The PDK used here is IHP SG13G2 with a modified .lib file: the timing, capacitance and power values were changed, while the .lef, .gds and wire RC files are unchanged. All results below are for the modified .lib, and differ from what the original PDK gives.

===== config.mk =====
export PLATFORM = ihp-sg13g2
export DESIGN_NAME = mac_accumulator
export DESIGN_NICKNAME = d
export VERILOG_FILES = /design/src/rtl/mac_accumulator.sv
export SDC_FILE = /design/constraint.sdc
export NUM_CORES = 1
export LEC_CHECK = 0
export BUFFER_PORTS_ARGS = -buffer_cell sg13g2_buf_2
export CAP_MARGIN = 5
export CORE_ASPECT_RATIO = 1.25
export CORE_MARGIN = 20
export CORE_UTILIZATION = 55
export DETAILED_ROUTE_END_ITERATION = 6
export LIB_FILES = /design/modified/sg13g2_stdcell_typ_1p20V_25C.lib
export PLACE_DENSITY_LB_ADDON = 0.08
export SLEW_MARGIN = 20
export SYNTH_ARGS = -nofsm -noshare
export SYNTH_HDL_FRONTEND = slang
export SYNTH_HIERARCHICAL = 1
export SYNTH_SLANG_ARGS = --single-unit

===== constraint.sdc =====
create_clock -name clk -period 3 [get_ports clk]
set_input_delay 0.6 -clock clk [delete_from_list [all_inputs] [get_ports clk]]
set_output_delay 0.6 -clock clk [all_outputs]
set_load 0.02 [all_outputs]

===== src/rtl/mac_accumulator.sv =====
// mac_accumulator: registered operand pairs through a multiplier into a vector dot-product accumulator.
// The multiplier is either synthesizer-inferred or a carry-save reduction of partial products.
module multiplier #(
   parameter int parallelism = 8,
   parameter int ARCH_TYPE   = 0
) (
   input  logic [parallelism-1:0]   a,
   input  logic [parallelism-1:0]   b,
   output logic [2*parallelism-1:0] p
);
   localparam int W = 2*parallelism;
   generate
      if (ARCH_TYPE == 1) begin : g_csa
         logic [W-1:0] s, c, pp, t;
         // 3:2 compress each partial product into the sum/carry pair; one carry-propagate add at the end
         always_comb begin
            s = '0;
            c = '0;
            pp = '0;
            t = '0;
            for (int i = 0; i < parallelism; i++) begin
               pp = b[i] ? (W'(a) << i) : '0;
               t = s ^ c ^ pp;
               c = ((s & c) | (s & pp) | (c & pp)) << 1;
               s = t;
            end
            p = s + c;
         end
      end else begin : g_syn
         assign p = W'(a) * W'(b);
      end
   endgenerate
endmodule

module mac_accumulator #(
   parameter int parallelism = 8,
   parameter int MULT_ARCH   = 0,
   parameter int ACC_WIDTH   = 2*parallelism+8,
   parameter int CNT_WIDTH   = 8
) (
   input  logic                   clk,
   input  logic                   rst_n,
   input  logic                   in_valid,
   output logic                   in_ready,
   input  logic [parallelism-1:0] in_a,
   input  logic [parallelism-1:0] in_b,
   input  logic                   in_last,
   output logic                   out_valid,
   input  logic                   out_ready,
   output logic [ACC_WIDTH-1:0]   out_acc,
   output logic [CNT_WIDTH-1:0]   out_count,
   output logic                   out_ovf
);
   logic                     v1, last1, out_free, adv;
   logic [parallelism-1:0]   a1, b1;
   logic [2*parallelism-1:0] product;
   logic [ACC_WIDTH-1:0]     acc;
   logic [CNT_WIDTH-1:0]     cnt;
   logic                     ovf;
   logic [ACC_WIDTH:0]       sum;

   multiplier #(.parallelism(parallelism), .ARCH_TYPE(MULT_ARCH)) u_mult (
      .a(a1),
      .b(b1),
      .p(product)
   );

   assign out_free = !out_valid || out_ready;
   // only a vector-closing pair needs the output register, so only it can stall
   assign adv      = v1 && (!last1 || out_free);
   assign in_ready = !v1 || adv;
   assign sum      = {1'b0, acc} + (ACC_WIDTH+1)'(product);

   always_ff @(posedge clk or negedge rst_n) begin
      if (!rst_n) begin
         v1    <= 1'b0;
         last1 <= 1'b0;
         a1    <= '0;
         b1    <= '0;
      end else if (in_valid && in_ready) begin
         v1    <= 1'b1;
         last1 <= in_last;
         a1    <= in_a;
         b1    <= in_b;
      end else if (adv) begin
         v1    <= 1'b0;
      end
   end

   always_ff @(posedge clk or negedge rst_n) begin
      if (!rst_n) begin
         acc <= '0;
         cnt <= '0;
         ovf <= 1'b0;
      end else if (adv) begin
         acc <= last1 ? '0 : sum[ACC_WIDTH-1:0];
         cnt <= last1 ? '0 : cnt + 1'b1;
         ovf <= last1 ? 1'b0 : ovf | sum[ACC_WIDTH];
      end
   end

   always_ff @(posedge clk or negedge rst_n) begin
      if (!rst_n) begin
         out_valid <= 1'b0;
         out_acc   <= '0;
         out_count <= '0;
         out_ovf   <= 1'b0;
      end else if (adv && last1) begin
         out_valid <= 1'b1;
         out_acc   <= sum[ACC_WIDTH-1:0];
         out_count <= cnt + 1'b1;
         out_ovf   <= ovf | sum[ACC_WIDTH];
      end else if (out_ready) begin
         out_valid <= 1'b0;
      end
   end
endmodule


===== ihp-sg13g2_excerpts/config.mk =====
# From ihp-sg13g2/config.mk (excerpt)
# The design's config.mk overrides what is set with ?=.
export DONT_USE_CELLS += \
sg13g2_lgcp_1 \
sg13g2_sighold \
sg13g2_slgcp_1 \
sg13g2_dfrbp_2
export MIN_ROUTING_LAYER    ?= Metal2
export MAX_ROUTING_LAYER    ?= Metal5

===== ihp-sg13g2_excerpts/tech.lef =====
# From ihp-sg13g2/lef/sg13g2_tech.lef (excerpt)
LAYER Metal1
  TYPE ROUTING ;
  DIRECTION HORIZONTAL ;
  PITCH 0.42 ;
  WIDTH 0.16 ;
END Metal1
LAYER Metal2
  TYPE ROUTING ;
  DIRECTION VERTICAL ;
  PITCH 0.48 ;
  WIDTH 0.20 ;
END Metal2
LAYER Metal3
  TYPE ROUTING ;
  DIRECTION HORIZONTAL ;
  PITCH 0.42 ;
  WIDTH 0.20 ;
END Metal3
LAYER Metal4
  TYPE ROUTING ;
  DIRECTION VERTICAL ;
  PITCH 0.48 ;
  WIDTH 0.20 ;
END Metal4
LAYER Metal5
  TYPE ROUTING ;
  DIRECTION HORIZONTAL ;
  PITCH 0.42 ;
  WIDTH 0.20 ;
END Metal5
# From ihp-sg13g2/lef/sg13g2_stdcell.lef (excerpt)
SITE CoreSite
  CLASS CORE ;
  SIZE 0.48 BY 3.78 ;
END CoreSite

===== ihp-sg13g2_excerpts/setRC.tcl =====
# From ihp-sg13g2/setRC.tcl (excerpt)
# kohm/um and pF/um, for estimates until the routed wires are extracted.
set_layer_rc -layer Metal2 -resistance 2.53519E-03 -capacitance 1.69121E-04
set_layer_rc -layer Metal3 -resistance 1.54329E-03 -capacitance 1.82832E-04
set_layer_rc -layer Metal4 -resistance 6.31424E-04 -capacitance 1.66454E-04
set_layer_rc -layer Metal5 -resistance 6.84051E-04 -capacitance 8.57431E-05
set_wire_rc -signal -resistance 2.07259E-03 -capacitance 1.73072E-04
set_wire_rc -clock -resistance 2.48603E-03 -capacitance 1.44812E-04

===== ihp-sg13g2_excerpts/modified/cells.lib =====
/* modified .lib: these are not the original PDK's values */
/* Excerpt of the modified library that the flow read. Cells: for some kinds of gate, the type with
   the most total area after synthesis (run 1). It also covers part of the worst setup path after
   layout (run 1). Delay tables are given for some arcs of that path, cut to the rows and columns
   near its slews and loads. Where several tables fit an arc's edges, the slowest sets its delay;
   tables that set no delay on this path are left out. Further tables are examples, with their first
   few index points only. Other cells, attributes and tables are omitted. */
/* /design/modified/sg13g2_stdcell_typ_1p20V_25C.lib (modified) */
library (sg13g2_stdcell_typ_1p20V_25C) {
  delay_model : table_lookup;
  capacitive_load_unit (1,pf);
  leakage_power_unit : "1pW";
  time_unit : "1ns";
  voltage_unit : "1V";
  input_threshold_pct_fall : 50;
  input_threshold_pct_rise : 50;
  nom_voltage : 1.2;
  output_threshold_pct_fall : 50;
  output_threshold_pct_rise : 50;
  slew_lower_threshold_pct_fall : 20;
  slew_lower_threshold_pct_rise : 20;
  slew_upper_threshold_pct_fall : 80;
  slew_upper_threshold_pct_rise : 80;
  power_lut_template (POWER_7x7ds1) {
    variable_1 : input_transition_time;
    variable_2 : total_output_net_capacitance;
  }
  lu_table_template (TIMING_DELAY_7x7ds1) {
    variable_1 : input_net_transition;
    variable_2 : total_output_net_capacitance;
  }
  power_lut_template (passive_POWER_7x1ds1) {
    variable_1 : input_transition_time;
  }
  cell (sg13g2_a21o_1) {
    area : 12.7008;
    pin (X) {
      direction : "output";
      function : "((A1*A2)+B1)";
      max_capacitance : 0.3;
      timing () {
        related_pin : "B1";
        timing_sense : positive_unate;
        timing_type : combinational;
        when : "(A1 * !A2)";
        cell_rise (TIMING_DELAY_7x7ds1) {
          index_1 ("0.0966, 0.174");
          index_2 ("0.001, 0.0234, 0.039");
          values ( \
            "0.0765148, 0.136221, 0.17442", \
            "0.095216, 0.156976, 0.19519" \
          );
        }
      }
    }
    pin (A1) {
      direction : "input";
      capacitance : 0.00239147;
      rise_capacitance : 0.00238478;
      fall_capacitance : 0.00239817;
    }
    pin (A2) {
      direction : "input";
      capacitance : 0.00247046;
      rise_capacitance : 0.00250922;
      fall_capacitance : 0.00243169;
    }
    pin (B1) {
      direction : "input";
      capacitance : 0.00231583;
      rise_capacitance : 0.00237244;
      fall_capacitance : 0.00225923;
    }
  }
  cell (sg13g2_a21oi_1) {
    area : 9.072;
    cell_leakage_power : 78.9891;
    pin (Y) {
      direction : "output";
      function : "!((A1*A2)+B1)";
      max_capacitance : 0.3;
    }
    pin (A1) {
      direction : "input";
      capacitance : 0.00265225;
      rise_capacitance : 0.00262761;
      fall_capacitance : 0.00267689;
    }
    pin (A2) {
      direction : "input";
      capacitance : 0.00268355;
      rise_capacitance : 0.00272432;
      fall_capacitance : 0.00264278;
    }
    pin (B1) {
      direction : "input";
      capacitance : 0.0025329;
      rise_capacitance : 0.00259494;
      fall_capacitance : 0.00247086;
    }
  }
  cell (sg13g2_and2_1) {
    area : 9.072;
    cell_leakage_power : 81.1899;
    pin (X) {
      direction : "output";
      function : "(A*B)";
      max_capacitance : 0.3;
      timing () {
        related_pin : "A";
        timing_sense : positive_unate;
        timing_type : combinational;
        cell_rise (TIMING_DELAY_7x7ds1) {
          index_1 ("0.0186, 0.0966, 0.174");
          index_2 ("0.001, 0.0234");
          values ( \
            "0.0477342, 0.097259", \
            "0.0709108, 0.121136", \
            "0.0861199, 0.13694" \
          );
        }
      }
    }
    pin (A) {
      direction : "input";
      capacitance : 0.00236458;
      rise_capacitance : 0.00236626;
      fall_capacitance : 0.00236289;
    }
    pin (B) {
      direction : "input";
      capacitance : 0.00235859;
      rise_capacitance : 0.00240823;
      fall_capacitance : 0.00230895;
    }
  }
  cell (sg13g2_buf_1) {
    area : 7.2576;
    cell_leakage_power : 79.4282;
    pin (X) {
      direction : "output";
      function : "A";
      max_capacitance : 0.3;
    }
    pin (A) {
      direction : "input";
      capacitance : 0.00176544;
      rise_capacitance : 0.00178833;
      fall_capacitance : 0.00174256;
    }
  }
  cell (sg13g2_buf_8) {
    area : 23.5872;
    pin (X) {
      direction : "output";
      function : "A";
      max_capacitance : 2.4;
      timing () {
        related_pin : "A";
        timing_sense : positive_unate;
        timing_type : combinational;
        cell_rise (TIMING_DELAY_7x7ds1) {
          index_1 ("0.0186, 0.0966");
          index_2 ("0.001, 0.1872");
          values ( \
            "0.0564291, 0.129998", \
            "0.0946153, 0.169372" \
          );
        }
      }
    }
    pin (A) {
      direction : "input";
      capacitance : 0.00668131;
      rise_capacitance : 0.0067929;
      fall_capacitance : 0.00656972;
    }
  }
  cell (sg13g2_dfrbpq_1) {
    area : 48.9888;
    cell_leakage_power : 418.623;
    pin (Q) {
      direction : "output";
      function : "IQ";
      max_capacitance : 0.3;
    }
    pin (CLK) {
      direction : "input";
      capacitance : 0.00191108;
      rise_capacitance : 0.00204885;
      fall_capacitance : 0.00175034;
      internal_power () {
        rise_power (passive_POWER_7x1ds1) {
          index_1 ("0.0186, 0.0966, 0.174");
          values ( \
            "0.0107154, 0.0103407, 0.0103663" \
          );
        }
      }
    }
    pin (D) {
      direction : "input";
      capacitance : 0.000979538;
      rise_capacitance : 0.000972576;
      fall_capacitance : 0.000986507;
    }
    pin (RESET_B) {
      direction : "input";
      capacitance : 0.0035098;
      rise_capacitance : 0.00351665;
      fall_capacitance : 0.00350408;
    }
    ff (IQ,IQN) {
      clear : "RESET_B'";
      clocked_on : "CLK";
      next_state : "D";
    }
  }
  cell (sg13g2_dfrbpq_2) {
    area : 50.8032;
    pin (Q) {
      direction : "output";
      function : "IQ";
      max_capacitance : 0.6;
      timing () {
        related_pin : "CLK";
        timing_sense : non_unate;
        timing_type : rising_edge;
        cell_rise (TIMING_DELAY_7x7ds1) {
          index_1 ("0.0186, 0.0966");
          index_2 ("0.001, 0.0468");
          values ( \
            "0.115561, 0.165079", \
            "0.141469, 0.190982" \
          );
        }
      }
    }
    pin (CLK) {
      direction : "input";
      capacitance : 0.00191755;
      rise_capacitance : 0.00205556;
      fall_capacitance : 0.00175654;
    }
    pin (D) {
      direction : "input";
      capacitance : 0.000982063;
      rise_capacitance : 0.000975198;
      fall_capacitance : 0.000988936;
    }
    pin (RESET_B) {
      direction : "input";
      capacitance : 0.0035402;
      rise_capacitance : 0.00354735;
      fall_capacitance : 0.00353424;
    }
    ff (IQ,IQN) {
      clear : "RESET_B'";
      clocked_on : "CLK";
      next_state : "D";
    }
  }
  cell (sg13g2_inv_1) {
    area : 5.4432;
    cell_leakage_power : 33.3917;
    pin (Y) {
      direction : "output";
      function : "!(A)";
      max_capacitance : 0.3;
      timing () {
        related_pin : "A";
        timing_sense : negative_unate;
        timing_type : combinational;
        cell_rise (TIMING_DELAY_7x7ds1) {
          index_1 ("0.0186, 0.0966");
          index_2 ("0.001, 0.0234, 0.039");
          values ( \
            "0.0146009, 0.0602768, 0.0909773", \
            "0.0282817, 0.0904391, 0.122363" \
          );
        }
      }
    }
    pin (A) {
      direction : "input";
      capacitance : 0.00255203;
      rise_capacitance : 0.00259809;
      fall_capacitance : 0.00250598;
    }
  }
  cell (sg13g2_mux2_1) {
    area : 18.144;
    cell_leakage_power : 157.657;
    pin (X) {
      direction : "output";
      function : "(!S*A0)+(S*A1)";
      max_capacitance : 0.3;
      timing () {
        related_pin : "S";
        timing_sense : negative_unate;
        timing_type : combinational;
        when : "(A0 * !A1)";
        cell_fall (TIMING_DELAY_7x7ds1) {
          index_1 ("0.0186, 0.0966");
          index_2 ("0.001, 0.0234, 0.039");
          values ( \
            "0.166328, 0.245621, 0.288973", \
            "0.20639, 0.285596, 0.329095" \
          );
        }
      }
    }
    pin (A0) {
      direction : "input";
      capacitance : 0.00222444;
      rise_capacitance : 0.00225841;
      fall_capacitance : 0.00219046;
    }
    pin (A1) {
      direction : "input";
      capacitance : 0.00230769;
      rise_capacitance : 0.00234152;
      fall_capacitance : 0.00227386;
    }
    pin (S) {
      direction : "input";
      capacitance : 0.00404025;
      rise_capacitance : 0.00407727;
      fall_capacitance : 0.00400322;
    }
  }
  cell (sg13g2_nand2_1) {
    area : 7.2576;
    cell_leakage_power : 50.3723;
    pin (Y) {
      direction : "output";
      function : "!(A*B)";
      max_capacitance : 0.3;
    }
    pin (A) {
      direction : "input";
      capacitance : 0.00305909;
      rise_capacitance : 0.0031033;
      fall_capacitance : 0.00301487;
    }
    pin (B) {
      direction : "input";
      capacitance : 0.00315681;
      rise_capacitance : 0.00328179;
      fall_capacitance : 0.00303181;
    }
  }
  cell (sg13g2_nand4_1) {
    area : 10.8864;
    pin (Y) {
      direction : "output";
      function : "!(A*B*C*D)";
      max_capacitance : 0.3;
      timing () {
        related_pin : "A";
        timing_sense : negative_unate;
        timing_type : combinational;
        cell_fall (TIMING_DELAY_7x7ds1) {
          index_1 ("0.0186, 0.0966, 0.174");
          index_2 ("0.001, 0.0234");
          values ( \
            "0.066285, 0.274004", \
            "0.0966092, 0.312621", \
            "0.117975, 0.351184" \
          );
        }
      }
    }
    pin (A) {
      direction : "input";
      capacitance : 0.00304329;
      rise_capacitance : 0.00307662;
      fall_capacitance : 0.00300995;
    }
    pin (B) {
      direction : "input";
      capacitance : 0.00319096;
      rise_capacitance : 0.0032934;
      fall_capacitance : 0.00308851;
    }
    pin (C) {
      direction : "input";
      capacitance : 0.00321081;
      rise_capacitance : 0.00332673;
      fall_capacitance : 0.0030949;
    }
    pin (D) {
      direction : "input";
      capacitance : 0.0031793;
      rise_capacitance : 0.00330855;
      fall_capacitance : 0.00305007;
    }
  }
  cell (sg13g2_nor2_1) {
    area : 7.2576;
    cell_leakage_power : 42.291;
    pin (Y) {
      direction : "output";
      function : "!(A+B)";
      max_capacitance : 0.3;
    }
    pin (A) {
      direction : "input";
      capacitance : 0.00316231;
      rise_capacitance : 0.00313267;
      fall_capacitance : 0.00319195;
    }
    pin (B) {
      direction : "input";
      capacitance : 0.00303582;
      rise_capacitance : 0.00311248;
      fall_capacitance : 0.00295915;
    }
  }
  cell (sg13g2_nor2_2) {
    area : 10.8864;
    pin (Y) {
      direction : "output";
      function : "!(A+B)";
      max_capacitance : 0.3;
      timing () {
        related_pin : "A";
        timing_sense : negative_unate;
        timing_type : combinational;
        cell_rise (TIMING_DELAY_7x7ds1) {
          index_1 ("0.0186, 0.0966");
          index_2 ("0.001, 0.0234");
          values ( \
            "0.0393946, 0.106203", \
            "0.0627281, 0.136898" \
          );
        }
      }
    }
    pin (A) {
      direction : "input";
      capacitance : 0.00603545;
      rise_capacitance : 0.0059879;
      fall_capacitance : 0.006083;
    }
    pin (B) {
      direction : "input";
      capacitance : 0.00582849;
      rise_capacitance : 0.00598116;
      fall_capacitance : 0.00567581;
    }
  }
  cell (sg13g2_o21ai_1) {
    area : 9.072;
    cell_leakage_power : 78.5168;
    pin (Y) {
      direction : "output";
      function : "!((A1+A2)*B1)";
      max_capacitance : 0.3;
      timing () {
        related_pin : "A2";
        timing_sense : negative_unate;
        timing_type : combinational;
        cell_rise (TIMING_DELAY_7x7ds1) {
          index_1 ("0.0186, 0.0966");
          index_2 ("0.001, 0.0234");
          values ( \
            "0.0491264, 0.181746", \
            "0.0738338, 0.211673" \
          );
        }
      }
      internal_power () {
        related_pin : "B1";
        rise_power (POWER_7x7ds1) {
          index_1 ("0.0186, 0.0966, 0.174");
          index_2 ("0.001, 0.0234");
          values ( \
            "0.00191602, 0.00249704", \
            "0.0017425, 0.00223001", \
            "0.00191025, 0.00206635" \
          );
        }
      }
    }
    pin (A1) {
      direction : "input";
      capacitance : 0.00246123;
      rise_capacitance : 0.00252885;
      fall_capacitance : 0.00239361;
    }
    pin (A2) {
      direction : "input";
      capacitance : 0.00243864;
      rise_capacitance : 0.0025751;
      fall_capacitance : 0.00230217;
    }
    pin (B1) {
      direction : "input";
      capacitance : 0.00234303;
      rise_capacitance : 0.00240872;
      fall_capacitance : 0.00227734;
    }
  }
  cell (sg13g2_or2_1) {
    area : 9.072;
    cell_leakage_power : 47.1069;
    pin (X) {
      direction : "output";
      function : "(A+B)";
      max_capacitance : 0.3;
    }
    pin (A) {
      direction : "input";
      capacitance : 0.00185156;
      rise_capacitance : 0.00184448;
      fall_capacitance : 0.00185864;
    }
    pin (B) {
      direction : "input";
      capacitance : 0.00172284;
      rise_capacitance : 0.00176172;
      fall_capacitance : 0.00168395;
    }
  }
  cell (sg13g2_or3_1) {
    area : 12.7008;
    pin (X) {
      direction : "output";
      function : "(A+B+C)";
      max_capacitance : 0.3;
      timing () {
        related_pin : "B";
        timing_sense : positive_unate;
        timing_type : combinational;
        cell_rise (TIMING_DELAY_7x7ds1) {
          index_1 ("0.0186, 0.0966");
          index_2 ("0.001, 0.0234, 0.039");
          values ( \
            "0.0563656, 0.117074, 0.156669", \
            "0.091769, 0.153045, 0.192666" \
          );
        }
      }
    }
    pin (A) {
      direction : "input";
      capacitance : 0.00194567;
      rise_capacitance : 0.00195361;
      fall_capacitance : 0.00193775;
    }
    pin (B) {
      direction : "input";
      capacitance : 0.00189572;
      rise_capacitance : 0.00192328;
      fall_capacitance : 0.00186816;
    }
    pin (C) {
      direction : "input";
      capacitance : 0.00180231;
      rise_capacitance : 0.00187454;
      fall_capacitance : 0.00173009;
    }
  }
  cell (sg13g2_xnor2_1) {
    area : 14.5152;
    cell_leakage_power : 116.86;
    pin (Y) {
      direction : "output";
      function : "!(A^B)";
      max_capacitance : 0.3;
      timing () {
        related_pin : "B";
        timing_sense : non_unate;
        timing_type : combinational;
        cell_rise (TIMING_DELAY_7x7ds1) {
          index_1 ("0.0966, 0.174");
          index_2 ("0.001, 0.0234");
          values ( \
            "0.069404, 0.198925", \
            "0.0857321, 0.230457" \
          );
        }
      }
      internal_power () {
        related_pin : "B";
        rise_power (POWER_7x7ds1) {
          index_1 ("0.0186, 0.0966");
          index_2 ("0.001, 0.0234, 0.039");
          values ( \
            "0.00493189, 0.00491139, 0.0047995", \
            "0.00472283, 0.00482057, 0.00479682" \
          );
        }
      }
    }
    pin (A) {
      direction : "input";
      capacitance : 0.00579044;
      rise_capacitance : 0.00582463;
      fall_capacitance : 0.00575626;
    }
    pin (B) {
      direction : "input";
      capacitance : 0.00524096;
      rise_capacitance : 0.0052629;
      fall_capacitance : 0.00521902;
    }
  }
}

# results with the modified .lib
; Cells and area after synthesis (run 1), for the excerpt's cell types
[synth_cell_usage]
columns = lib_cell, count, area_um2
row1 = dfrbpq_1, 85, 4164.0
row2 = xnor2_1, 90, 1306.4
row3 = o21ai_1, 130, 1179.4
row4 = nand2_1, 150, 1088.6
row5 = mux2_1, 30, 544.3
row6 = a21oi_1, 54, 489.9
row7 = buf_1, 59, 428.2
row8 = nor2_1, 58, 420.9
row9 = a21o_1, 29, 368.3
row10 = and2_1, 32, 290.3
row11 = buf_8, 12, 283.0
row12 = nand4_1, 24, 261.3
row13 = or2_1, 24, 217.7
row14 = inv_1, 32, 174.2
row15 = or3_1, 9, 114.3
row16 = types not in the excerpt (18), 229, 2742.0
row17 = all cells, 1047, 14072.9

; Cell delays on the worst setup path of the routed design (run 1)
; Loads are pin plus wire capacitance. Wire resistance can move a delay away from a plain table lookup.
[layout_path_start]
path_kind = flip-flop to flip-flop
launch_clock_arrival_ns = 0.2652
[layout_arcs]
columns = lib_cell, pins, edges, wire_delay_in_ns, in_slew_ns, fanout, output_load_pF, arc_delay_ns, out_arrival_ns
row1 = dfrbpq_2, CLK->Q, rise->rise, 0.0000, 0.0270, 8, 0.0379, 0.1579, 0.4231
row2 = buf_8, A->X, rise->rise, 0.0008, 0.0602, 3, 0.0186, 0.0838, 0.5077
row3 = a21oi_1, A1->Y, rise->fall, 0.0002, 0.0247, 1, 0.0069, 0.0590, 0.5668
row4 = o21ai_1, A2->Y, fall->rise, 0.0001, 0.0521, 1, 0.0080, 0.1018, 0.6688
row5 = nand3_1, B->Y, rise->fall, 0.0001, 0.0956, 1, 0.0038, 0.1124, 0.7813
row6 = buf_2, A->X, fall->fall, 0.0000, 0.0726, 2, 0.0162, 0.1079, 0.8892
row7 = xnor2_1, A->Y, fall->rise, 0.0002, 0.0384, 3, 0.0133, 0.1239, 1.0134
row8 = nand4_1, A->Y, rise->fall, 0.0002, 0.1366, 1, 0.0042, 0.1398, 1.1534
row9 = nand4_1, D->Y, fall->rise, 0.0000, 0.1146, 2, 0.0081, 0.1132, 1.2667
row10 = mux2_1, S->X, rise->fall, 0.0001, 0.0832, 2, 0.0066, 0.2194, 1.4862
row11 = a22oi_1, B1->Y, fall->rise, 0.0000, 0.0543, 2, 0.0081, 0.0999, 1.5862
row12 = buf_1, A->X, rise->rise, 0.0001, 0.0943, 2, 0.0077, 0.1028, 1.6890
row13 = (+5 left out), -, -, -, -, -, -, -, -
row14 = a221oi_1, B2->Y, fall->rise, 0.0000, 0.0253, 1, 0.0061, 0.1368, 2.2782
row15 = xnor2_1, B->Y, rise->rise, 0.0001, 0.1249, 3, 0.0170, 0.1718, 2.4501
row16 = a22oi_1, B1->Y, rise->fall, 0.0003, 0.1598, 2, 0.0114, 0.1164, 2.5668
row17 = nor2_2, A->Y, fall->rise, 0.0001, 0.0906, 3, 0.0116, 0.0957, 2.6626
row18 = or3_1, B->X, rise->rise, 0.0002, 0.0700, 1, 0.0034, 0.0862, 2.7490
row19 = a22oi_1, B1->Y, rise->fall, 0.0000, 0.0263, 3, 0.0130, 0.0811, 2.8301
row20 = buf_1, A->X, fall->fall, 0.0002, 0.0970, 1, 0.0141, 0.1198, 2.9500
row21 = buf_8, A->X, fall->fall, 0.0004, 0.0540, 6, 0.0307, 0.0911, 3.0415
row22 = or3_1, C->X, fall->fall, 0.0009, 0.0277, 4, 0.0158, 0.1503, 3.1926
row23 = buf_1, A->X, fall->fall, 0.0001, 0.0663, 1, 0.0088, 0.0931, 3.2859
row24 = nor4_2, D->Y, fall->rise, 0.0001, 0.0375, 1, 0.0049, 0.0917, 3.3778
row25 = a21o_1, B1->X, rise->rise, 0.0000, 0.1404, 1, 0.0019, 0.0896, 3.4674
[layout_path_end]
arrival_ns = 3.4674
required_ns = 3.1894
slack_ns = -0.2781

# results with the modified .lib
==> results.md, run 1 <==
* Outcome: complete, but fails checks
* DR vias at 8168
* Initial antenna violation count at 0
* Clock Tree Root: buf_8
* Detail Placement HPWL at 21.08 mm
* Starting Density at 56.78%
* Metal3 routed WL at 11.10 mm
* Final Util at 70.78%
* Fin. max-slew vios at 0
* Syn Area/Cell at 13.44 um^2
* Setup CP Type: flip-flop to flip-flop
* Crit. End Element: flip-flop
* CP peak stage delay at 0.22 ns
* Most common cell after layout, fill and taps aside: buf_1
* Die Area at 0.04007 mm^2
* Tap cells at 0
* Clk sink count at 85
* DRT iter0 DRCs at 387
* Post-synth net total at 1068
* Period utilisation layout at 109.3%
* Vias in the first global route at 7626
* Register area share after synthesis at 29.59%
* Worst hold slack at 0.2041 ns
* Slowest CP cell: mux2_1
* Area of the multi-input gates at 0.008782 mm^2
* Critical Path Source Type: flip-flop
* Final std cells w/o fill at 1418
* Worst Hold Class: flip-flop to flip-flop
* Number of fill cells in the layout at 1266
* PwrDens at 463.5 mW/mm^2
* WL final at 27.94 mm
* WP data arrival at 3.47 ns
* Post-Route Setup TNS at -5.520 ns
* Yosys reg bits at 85
* VDD IR max at 22980 uV
* Remaining Overflow, GRT at 0
* Hold Violations, Final at 0
* Worst-Margin Slew at 0.4003 ns
* WL per Instance at 19.70 um
* CP Launch Point: a1[2]
* Leak Pwr at 294.6 nW
* Routed Metal2 length at 15.54 mm
* Failing checks: fanout limit, setup timing
* Core area at 0.02479 mm^2
* Required time of the critical path at 3.19 ns
* Placer congestion estimate at 0.4842
* Share of cells above drive strength 1 at 13.19%
* Slew headroom at 84.04%
* Global-route wire length before repair at 44.40 mm
* Synthesis Warnings at 4
* CTS H-tree lvls at 4
* Main synth FF type: dfrbpq_1
* Pre-CTS setup slack at -0.2645 ns
* Reg2reg setup slack at -0.28 ns
* I/O pins at 56
* Mapped Area at 0.01407 mm^2
* Cells after Synth at 1047
* Maxcap violations at 0
* Clock Latency Late Sink at 0.27 ns
* Placed cells at 1320
* Maximum number of pins on one net before global-route repair at 17
* Layout area overhead at 24.66%
* Reg area at 0.004177 mm^2
* Clock Skews at 0.006298 ns
* Fmax at 305.1 MHz
* Commonest cells after routing, fill and taps aside: buf_1, nand2_1, o21ai_1
* CTS clk-pin slew, worst paths at 0.03 ns
* Tmin final at 3.278 ns
* Port-buffer cells at 55
* Pins over their fanout limit at 1
* DIE WIDTH at 183.1 um
* Unique masters post-synth at 33
* Total track usage at 9.146%
* Final setup violation count at 27
* TritonRoute pass-1 iters at 5
* CTS max path bufs at 2
* Final setup margin at -0.2781 ns
* CTS Buf Count at 17
* Metal4 WL at 1.262 mm
* RSZ-0062 raised after global routing: true
* Row count at 46
* TritonCTS clock tree: built
* Worst r2r src: a1[2]
* Remaining DRCs at 0
* Vias per inst at 5.760
* CP max FO at 8
* Die height at 218.9 um
* Nets at 1426
* Ant diodes at 0
* Antenna Nets Post-Route at 0
* HP Start: out_ovf
==> cell usage after synthesis (all sizes together) (15+ instances only) <==
| master | count | area, um^2 |
|---|---|---|
| a21o | 29 | 368.3 |
| nand4 | 24 | 261.3 |
| and2 | 32 | 290.3 |
| xnor2 | 90 | 1306 |
| o21ai | 130 | 1179 |
| or2 | 24 | 217.7 |
| a22oi | 36 | 390.5 |
| buf | 101 | 1121 |
| mux2 | 30 | 544.3 |
| a21oi | 54 | 489.9 |
| nand2 | 155 | 1143 |
| dfrbpq | 85 | 4164 |
| inv | 32 | 174.2 |
| nor2 | 58 | 420.9 |
| xor2 | 42 | 609.6 |
| nor2b | 15 | 136.1 |
| nand3 | 29 | 263.1 |
| nor3 | 20 | 203.2 |
==> per-layer routing <==
metal	global-route usage, %	vias to the layer above	part of all wire (%)
Metal3	13.42	227	40
Metal5	0	-	0.13
Metal1	-	4354	-
Metal2	24.28	3583	56
Metal4	0.1452	4	4.5
==> worst max-delay path: cells and delay by family, from the launching register on <==
family	cells	cell delay (ns)
flip-flops	1	0.16
AO/OA/AOI/OAI	9	0.87
XOR/XNOR	2	0.29
AND/OR/NAND/NOR	9	0.95
buffers and inverters	7	0.71
multiplexers	1	0.22
==> through the flow <==
stage | instance area, um^2 | power (W)
3_3_place_gp | 15840 | 0.006162
3_5_place_dp | 15840 | 0.006246
6_report | 17550 | 0.008131
2_1_floorplan | 14130 | 0.005087
5_1_grt | 17550 | 0.008792
4_1_cts | 17270 | 0.007798
==> state kept, by name, indices dropped and copies added, names as in the netlist, 8 cells and up <==
signal and count:
a1 8, b1 8, out_count 8, cnt 8
acc 24, out_acc 24
==> layout make-up <==
| cell class | instances | area share [%] |
|---|---|---|
| inverters | 32 | 0.9928 |
| flip-flops and latches | 85 | 23.81 |
| clock buffers | 32 | 5.005 |
| repair buffers | 440 | 20.14 |
| multi-input cells | 829 | 50.05 |
==> kinds of logic (layout without fill, tap and decap cells) <==
group	count (synthesis)	in the layout	share of synthesized area, %
AO/OA/AOI/OAI	258	258	18.18
XOR/XNOR	132	132	13.61
buffers and inverters	133	504	9.205
flip-flops	85	85	29.59
multiplexers	30	30	3.868
AND/OR/NAND/NOR	409	409	25.54
==> timing repair <==
| action | in CTS | in global routing |
|---|---|---|
| hold buffers | 0 | 0 |
| gates resized for setup | 52 | 17 |
| endpoints found under the setup margin | 26 | 29 |
| pin swaps | 61 | 12 |
| setup buffers | 39 | 28 |
==> path summary, 6_finish.rpt <==
check                               end  depth (start not counted)
max in group asynchronous       acc[17]                          5
min in group asynchronous         a1[6]                          1
worst max register to register  acc[18]                         28
worst max-delay path            acc[18]                         28
worst min register to register  out_ovf                          2
worst min-delay path            out_ovf                          2
==> power breakdown <==
part / total (W) / switching, W / internal (W)
registers: 0.00203 / 0.000159 / 0.00187
logic: 0.00492 / 0.00271 / 0.00221
clock network: 0.00118 / 0.000344 / 0.000834
No activity file was read; power rests on OpenSTA's default activity.
==> run 2, diff against run 1 <==
--- a/config.mk
+++ b/config.mk
@@ -5,6 +5,7 @@
 export SDC_FILE = /design/constraint.sdc
 export NUM_CORES = 1
 export LEC_CHECK = 0
+export ABC_AREA = 1
 export BUFFER_PORTS_ARGS = -buffer_cell sg13g2_buf_2
 export CAP_MARGIN = 5
 export CORE_ASPECT_RATIO = 1.25
# results with the modified .lib
==> run 2 against run 1 <==
Compared with the run above:
- the flow finishes with violations (fanout limit)
- non-clock buffer count shrank 310
- synthesized cell count shrank 20%
- sequential share of layout area grew 8.1 points
- global-route usage shrank 1.3 points
- largest power group unchanged
- synthesized area shrank 20%
- critical path depth shrank 1
- die area shrank 16%
==> results.md, run 2 <==
* Worst Hold Class: flip-flop to flip-flop
* Main synth FF type: dfrbpq_1
* Worst hold slack at 0.2133 ns (+0.009177 ns)
* Syn Area/Cell at 13.51 um^2 (+0.49%)
* Tap cells at 0 (unchanged)
* Design Area, Final at 0.01308 mm^2 (-25%)
* Die Area at 0.03357 mm^2 (-16%)
* CTS clk-pin slew, worst paths at 0.03 ns (about the same)
* Ant diodes at 0 (unchanged)
* DIE WIDTH at 167.9 um (-8.3%)
* Most frequent cell after synthesis: nor2_1
* Largest family of logic cells by synthesized area: simple AND/OR/NAND/NOR gates
* Critical Path Source Type: flip-flop
* RSZ-0062 raised after global routing: true
* Global-route wire length before repair at 31.09 mm (-30%)
* Core area at 0.01979 mm^2 (-20%)
* Xor and xnor area share after synthesis at 14.71% (+1.1 points)
* Fmax at 338.3 MHz (+11%)
* Simple-gate share of the synthesized area at 22.38% (-3.2 points)
* I/O pins at 56 (unchanged)
* CP max FO at 7 (-1)
* Placer congestion estimate at 0.4984 (+2.9%)
* Tmin final at 2.956 ns (-0.3224 ns)
* Cells after Synth at 833 (-20%)
* Pins over their fanout limit at 1 (unchanged)
* Fin. max-slew vios at 0 (unchanged)
* Vias in the first global route at 5314 (-30%)
* DRT iter0 DRCs at 255 (-34%)
* Failing checks: fanout limit
* Vias per inst at 5.765 (about the same)
* Initial antenna violation count at 0 (unchanged)
* Yosys reg bits at 85 (unchanged)
* Share of cells above drive strength 1 at 15.50% (+2.3 points)
* Remaining Overflow, GRT at 0 (unchanged)
* Cts hold-fix bufs at 0 (unchanged)
* Slew headroom at 84.67% (+0.63 points)
* Cell taking the most area after synthesis: dfrbpq_1
* Clock Skews at 0.01548 ns (+0.009178 ns)
* Row count at 41 (-11%)
* VDD IR max at 10370 uV (-55%)
* WL final at 19.60 mm (-30%)
* Crit. End Element: flip-flop
* Remaining DRCs at 0 (unchanged)
* DR vias at 5615 (-31%)
* Mapped Area at 0.01125 mm^2 (-20%)
* Nets at 986 (-31%)
* Detail Placement HPWL at 15.73 mm (-25%)
* Setup CP Type: flip-flop to flip-flop
* Post-synth top area share at 37.00% (+7.4 points)
* TritonRoute pass-1 iters at 4 (-1)
* Period utilisation layout at 98.52% (-11 points)
* PwrDens at 486.9 mW/mm^2 (+5.1%)
* Antenna Nets Post-Route at 0 (unchanged)
* Most common cell after layout, fill and taps aside: nor2_1
* Register area share after synthesis at 37.00% (+7.4 points)
* Maximum number of pins on one net before global-route repair at 17 (unchanged)
* Synthesis Warnings at 4 (unchanged)
* Post-synthesis compound-gate area fraction at 16.91% (-1.3 points)
* TritonCTS clock tree: built
* CTS max path bufs at 2 (unchanged)
* Post-synthesis mux area share at 2.741% (-1.1 points)
* Clock Tree Root: buf_8
* Total track usage at 7.837% (-1.3 points)
* Required time of the critical path at 3.18 ns (about the same)
* Post-synth top cells: nor2_1, nand2_1, o21ai_1, dfrbpq_1, a21oi_1
* Unique masters post-synth at 28 (-15%)
* Starting Density at 56.87% (+0.090 points)
* Commonest cells after routing, fill and taps aside: nor2_1, o21ai_1, nand2_1
* Final Util at 66.08% (-4.7 points)
* WP data arrival at 3.13 ns (-0.34 ns)
* Area post-placement at 0.01188 mm^2 (-25%)
* Layout area overhead at 16.20%
* Leak Pwr at 254.9 nW (-13%)
* Largest regs: acc x24, out_acc x24
* Number of fill cells in the layout at 1023 (-19%)
* WL per Instance at 20.13 um (+2.2%)
* Clk sink count at 85 (unchanged)
* Die height at 199.9 um (-8.6%)
* Maxcap violations at 0 (unchanged)
* CTS Buf Count at 17 (unchanged)
* Hold Violations, Final at 0 (unchanged)
* Worst-Margin Slew at 0.3844 ns (-0.01581 ns)
* Post-synth net total at 854 (-20%)
* CTS H-tree lvls at 4 (unchanged)
* Clock Latency Late Sink at 0.27 ns (about the same)
* Main area contributors after synthesis: dfrbpq_1, xnor2_1, nor2_1
* Port-buffer cells at 55 (unchanged)
* Outcome: complete, but fails checks
* Final setup violation count at 0 (-100%)
[run 2: repair_timing]
item,in CTS,in global routing
pin swaps,5,23
endpoints found under the setup margin,16,23
setup buffers,4,26
resized for setup,4,25
[run 2: critical path, cell delays in order, from the launching register on]
cell	delay, ns
dfrbpq_1	0.15
inv_2	0.06
nor2_2	0.10
xnor2_1	0.16
nor2_1	0.07
o21ai_1	0.17
a21oi_2	0.10
a21oi_2	0.07
xnor2_1	0.10
xnor2_1	0.12
xor2_1	0.15
xor2_1	0.13
nor2_1	0.06
o21ai_1	0.11
a21oi_2	0.08
o21ai_1	0.12
a21oi_2	0.08
o21ai_1	0.09
xnor2_1	0.15
nor2_2	0.08
nor2_2	0.08
nand2_2	0.07
nor3_2	0.09
a21oi_2	0.10
buf_2	0.10
nor3_2	0.09
nand2b_1	0.15
a21oi_1	0.07
[run 2: logic make-up (layout without fill, tap and decap cells)]
group / after synthesis / count (layout)
AOI/OAI and AO/OA: 200 / 200
buffers and inverters: 103 / 244
and+or+nand+nor: 314 / 314
DFF: 85 / 85
muxes: 17 / 17
xor gates and xnor gates: 114 / 114
[run 2: final timing paths]
path,startpoint,end,slack [ns],cells after the start
worst max-delay path,b1[6],out_acc[20],0.04,27
worst min-delay path,cnt[2],cnt[2],0.21,2
worst max register to register,b1[6],out_acc[20],0.04,27
worst min register to register,cnt[2],cnt[2],0.21,2
max in group asynchronous,rst_n,acc[15],1.83,4
min in group asynchronous,rst_n,out_acc[6],0.51,1
[run 2: final cells by class]
class | count | area [um^2] | area share [%]
clock buffer | 28 | 849.1 | 6.494
multi-input combinational | 645 | 6479 | 49.55
timing repair buffer | 130 | 1071 | 8.187
inverter | 86 | 508.0 | 3.885
sequential | 85 | 4169 | 31.89
[run 2: layer usage]
metal	up-vias	share of wire, %	track usage, %	routed length [um]
Metal5	-	0	0	0
Metal4	0	5.3	0	1030
Metal3	154	38	11.14	7504
Metal2	2437	56	21.56	11070
Metal1	3024	-	-	-
[run 2: through the flow]
stage	worst slack [ns]	std cells	power (W)	setup TNS [ns]
finish	0.04431	974	0.006367	0
global route	-0.2568	974	0.006853	-3.740
CTS	0.01992	948	0.006291	0
detailed placement	-0.04277	916	0.005125	-0.1664
global placement	0.1050	916	0.005039	0
floorplan	0.2735	833	0.004495	0
[run 2: power breakdown]
group,internal (W),total (W),switching (W)
combinational,0.00127,0.00320,0.00193
sequential,0.00192,0.00205,0.000127
clock,0.000819,0.00112,0.000300
==> run 3, diff against run 2 <==
--- a/config.mk
+++ b/config.mk
@@ -7,7 +7,6 @@
 export LEC_CHECK = 0
 export ABC_AREA = 1
 export BUFFER_PORTS_ARGS = -buffer_cell sg13g2_buf_2
-export CAP_MARGIN = 5
 export CORE_ASPECT_RATIO = 1.25
 export CORE_MARGIN = 20
 export CORE_UTILIZATION = 55
==> constraint.sdc (replaced) <==
create_clock -name clk -period 3.1 [get_ports clk]
set_input_delay 0.62 -clock clk [delete_from_list [all_inputs] [get_ports clk]]
set_output_delay 0.62 -clock clk [all_outputs]
set_load 0.02 [all_outputs]
# results with the modified .lib
==> run 3 against run 2 <==
Compared with the run above:
- the flow still finishes with violations (fanout limit)
- largest power group unchanged
- clock-buffer cell count unchanged
- register-to-register slack worse by 0.03 ns
- sequential share of layout area down 0.23 points
- largest cell class unchanged
==> results.md, run 3 (same netlist as run 2, synthesis figures left out) <==
* Outcome: complete, but fails checks
* Failing checks: fanout limit
* Pins over their fanout limit at 1 (unchanged)
* Remaining DRCs at 0 (unchanged)
* Tap cells at 0 (unchanged)
* I/O pins at 56 (unchanged)
* Metal3 routed WL at 7.802 mm (+4.0%)
* DIE WIDTH at 167.9 um (unchanged)
* Global-route wire length before repair at 31.13 mm (+0.12%)
* Area of the multi-input gates at 0.006525 mm^2 (+0.70%)
* PwrDens at 476.7 mW/mm^2 (-2.1%)
* DR vias at 5778 (+2.9%)
* Critical Path Source Type: flip-flop
* Cts hold-fix bufs at 0 (unchanged)
* Slew headroom at 85.90% (+1.2 points)
* CTS max path bufs at 2 (unchanged)
* Placer congestion estimate at 0.5028 (+0.88%)
* Net Sw Power at 0.002380 W (+0.89%)
* Slowest CP cell: dfrbpq_2
* Reg area at 0.004177 mm^2 (+0.17%)
* Port-buffer cells at 55 (unchanged)
* CTS H-tree lvls at 4 (unchanged)
* Die height at 199.9 um (unchanged)
* Metal4 WL at 1.069 mm (+3.8%)
* Most common cell after layout, fill and taps aside: nor2_1
* Tmin final at 3.081 ns (+0.1257 ns)
* WP data arrival at 3.26 ns (+0.13 ns)
* VDD IR max at 13080 uV (+26%)
* TritonRoute pass-1 iters at 5 (+1)
* Nets at 996 (+1.0%)
* CP peak stage delay at 0.17 ns (about the same)
* Bufs and invs on worst path at 3 (+1)
* Maximum number of pins on one net before global-route repair at 17 (unchanged)
* Fmax at 324.5 MHz (-4.1%)
* Clock Latency Late Sink at 0.26 ns (about the same)
* Max Used Layer: Metal5
* Ant diodes at 0 (unchanged)
* DRT iter0 DRCs at 270 (+5.9%)
* Antenna Nets Post-Route at 0 (unchanged)
* Remaining Overflow, GRT at 0 (unchanged)
* CTS clk-pin slew, worst paths at 0.03 ns (about the same)
* Leak Pwr at 253.0 nW (-0.76%)
* Vias in the first global route at 5341 (+0.51%)
* WL per Instance at 20.66 um (+2.6%)
* Crit. End Element: flip-flop
* Detail Placement HPWL at 15.74 mm (about the same)
* Core area at 0.01979 mm^2 (unchanged)
* Required time of the critical path at 3.28 ns (+0.10 ns)
* Worst hold slack at 0.2080 ns (-0.005290 ns)
* Vias per inst at 5.872 (+1.9%)
* Worst Hold Class: flip-flop to flip-flop
* CTS Buf Count at 17 (unchanged)
* Worst-Margin Slew at 0.3534 ns (-0.03101 ns)
* Crit path max-delay family: compound AO/OA/AOI/OAI gates
* RSZ-0062 raised after global routing: true
* Period utilisation layout at 99.40% (+0.88 points)
* Final setup violation count at 0 (unchanged)
* CP dominant cell by count: o21ai_1
* Hold Violations, Final at 0 (unchanged)
* Clock Tree Root: buf_8
* Number of fill cells in the layout at 1012 (-1.1%)
* Placed cells at 909 (-0.76%)
* Pint at 0.003910 W (-2.5%)
* Setup CP Type: flip-flop to flip-flop
* Share of cells above drive strength 1 at 16.77% (+1.3 points)
* TritonCTS clock tree: built
* Fin. max-slew vios at 0 (unchanged)
* Clock share of power at 17.3% (-0.3 points)
* Total track usage at 7.867% (+0.030 points)
* Starting Density at 56.87% (unchanged)
* Clk sink count at 85 (unchanged)
* Layout area overhead at 17.25%
* Clock Skews at 0.007195 ns (-0.008281 ns)
* Commonest cells after routing, fill and taps aside: nor2_1, o21ai_1, nand2_1
* Initial antenna violation count at 0 (unchanged)
* Logic pwr share at 51.0% (+0.8 points)
* Maxcap violations at 0 (unchanged)
* Final std cells w/o fill at 984 (+1.0%)
* Switching share of total power at 37.83% (+0.79 points)
* Routed Metal2 length at 11.44 mm (+3.4%)
* Row count at 41 (unchanged)
* Largest regs: acc x24, out_acc x24
* CP max FO at 6 (-1)
* Sequential share of power at 31.7% (-0.5 points)
* WL final at 20.33 mm (+3.7%)
* Die Area at 0.03357 mm^2 (unchanged)
==> run 3: changes by cell type in the layout (fill, tap and decap cells not counted), moves of 4 or more <==
cell,previous run,this run
buf_1,68,83
buf_2,72,68
dfrbpq_1,82,78
nor2_2,16,22
dfrbpq_2,3,7
nor2_1,120,114
==> run 3: area by class of cell <==
class | instances | area share, %
flip-flops and latches | 85 | 31.66
multi-input cells | 645 | 49.45
clock buffers | 28 | 6.436
inverters | 86 | 3.974
repair buffers | 140 | 8.485
==> run 3: per-stage QoR <==
stage	power [W]	setup slack [ns]	area [um^2]	TNS, ns	utilization (%)
2_1_floorplan	0.004350	0.3735	11250	0	-
3_3_place_gp	0.004872	0.04772	11830	0	59.77
3_5_place_dp	0.004978	-0.05446	11830	-0.6909	59.77
4_1_cts	0.006106	0.004607	12710	0	64.23
5_1_grt	0.006754	-0.2234	13190	-2.934	66.68
6_report	0.006289	0.01866	13190	0	66.68
==> run 3: final timing paths <==
kind                            startpoint           end  slack [ns]  depth (start not counted)
worst min-delay path             out_valid     out_valid        0.21                          2
worst max-delay path                 a1[1]   out_acc[23]        0.02                         28
worst max register to register       a1[1]   out_acc[23]        0.02                         28
max in group asynchronous            rst_n   out_acc[14]        1.90                          5
worst min register to register   out_valid     out_valid        0.21                          2
min in group asynchronous            rst_n  out_count[3]        0.51                          1
==> run 3: timing repair <==
item	4_1_cts	5_1_grt
gates resized for setup	2	46
pin swaps	4	51
endpoints found under the setup margin	16	20
setup buffers	3	44
==> run 3: power groups by stage <==
stage	clock, W	combinational [W]	sequential (W)
after floorplan	0	0.00228	0.00207
after global placement	0	0.00288	0.00199
after detailed placement	0	0.00298	0.00200
after CTS	0.00111	0.00301	0.00199
after global routing	0.00115	0.00359	0.00202
final	0.00109	0.00321	0.00199
==> run 3: layer usage <==
layer	global-route usage, %	vias up
Metal5	0	-
Metal4	0.06889	4
Metal3	11.28	174
Metal2	21.45	2559
Metal1	-	3041
==> run 3: worst min-delay path, delay by kind of cell (launching register included) <==
family / cells / cell delay (ns)
flip-flops: 1 / 0.12
buffers and inverters: 1 / 0.03
AO/OA/AOI/OAI: 1 / 0.04
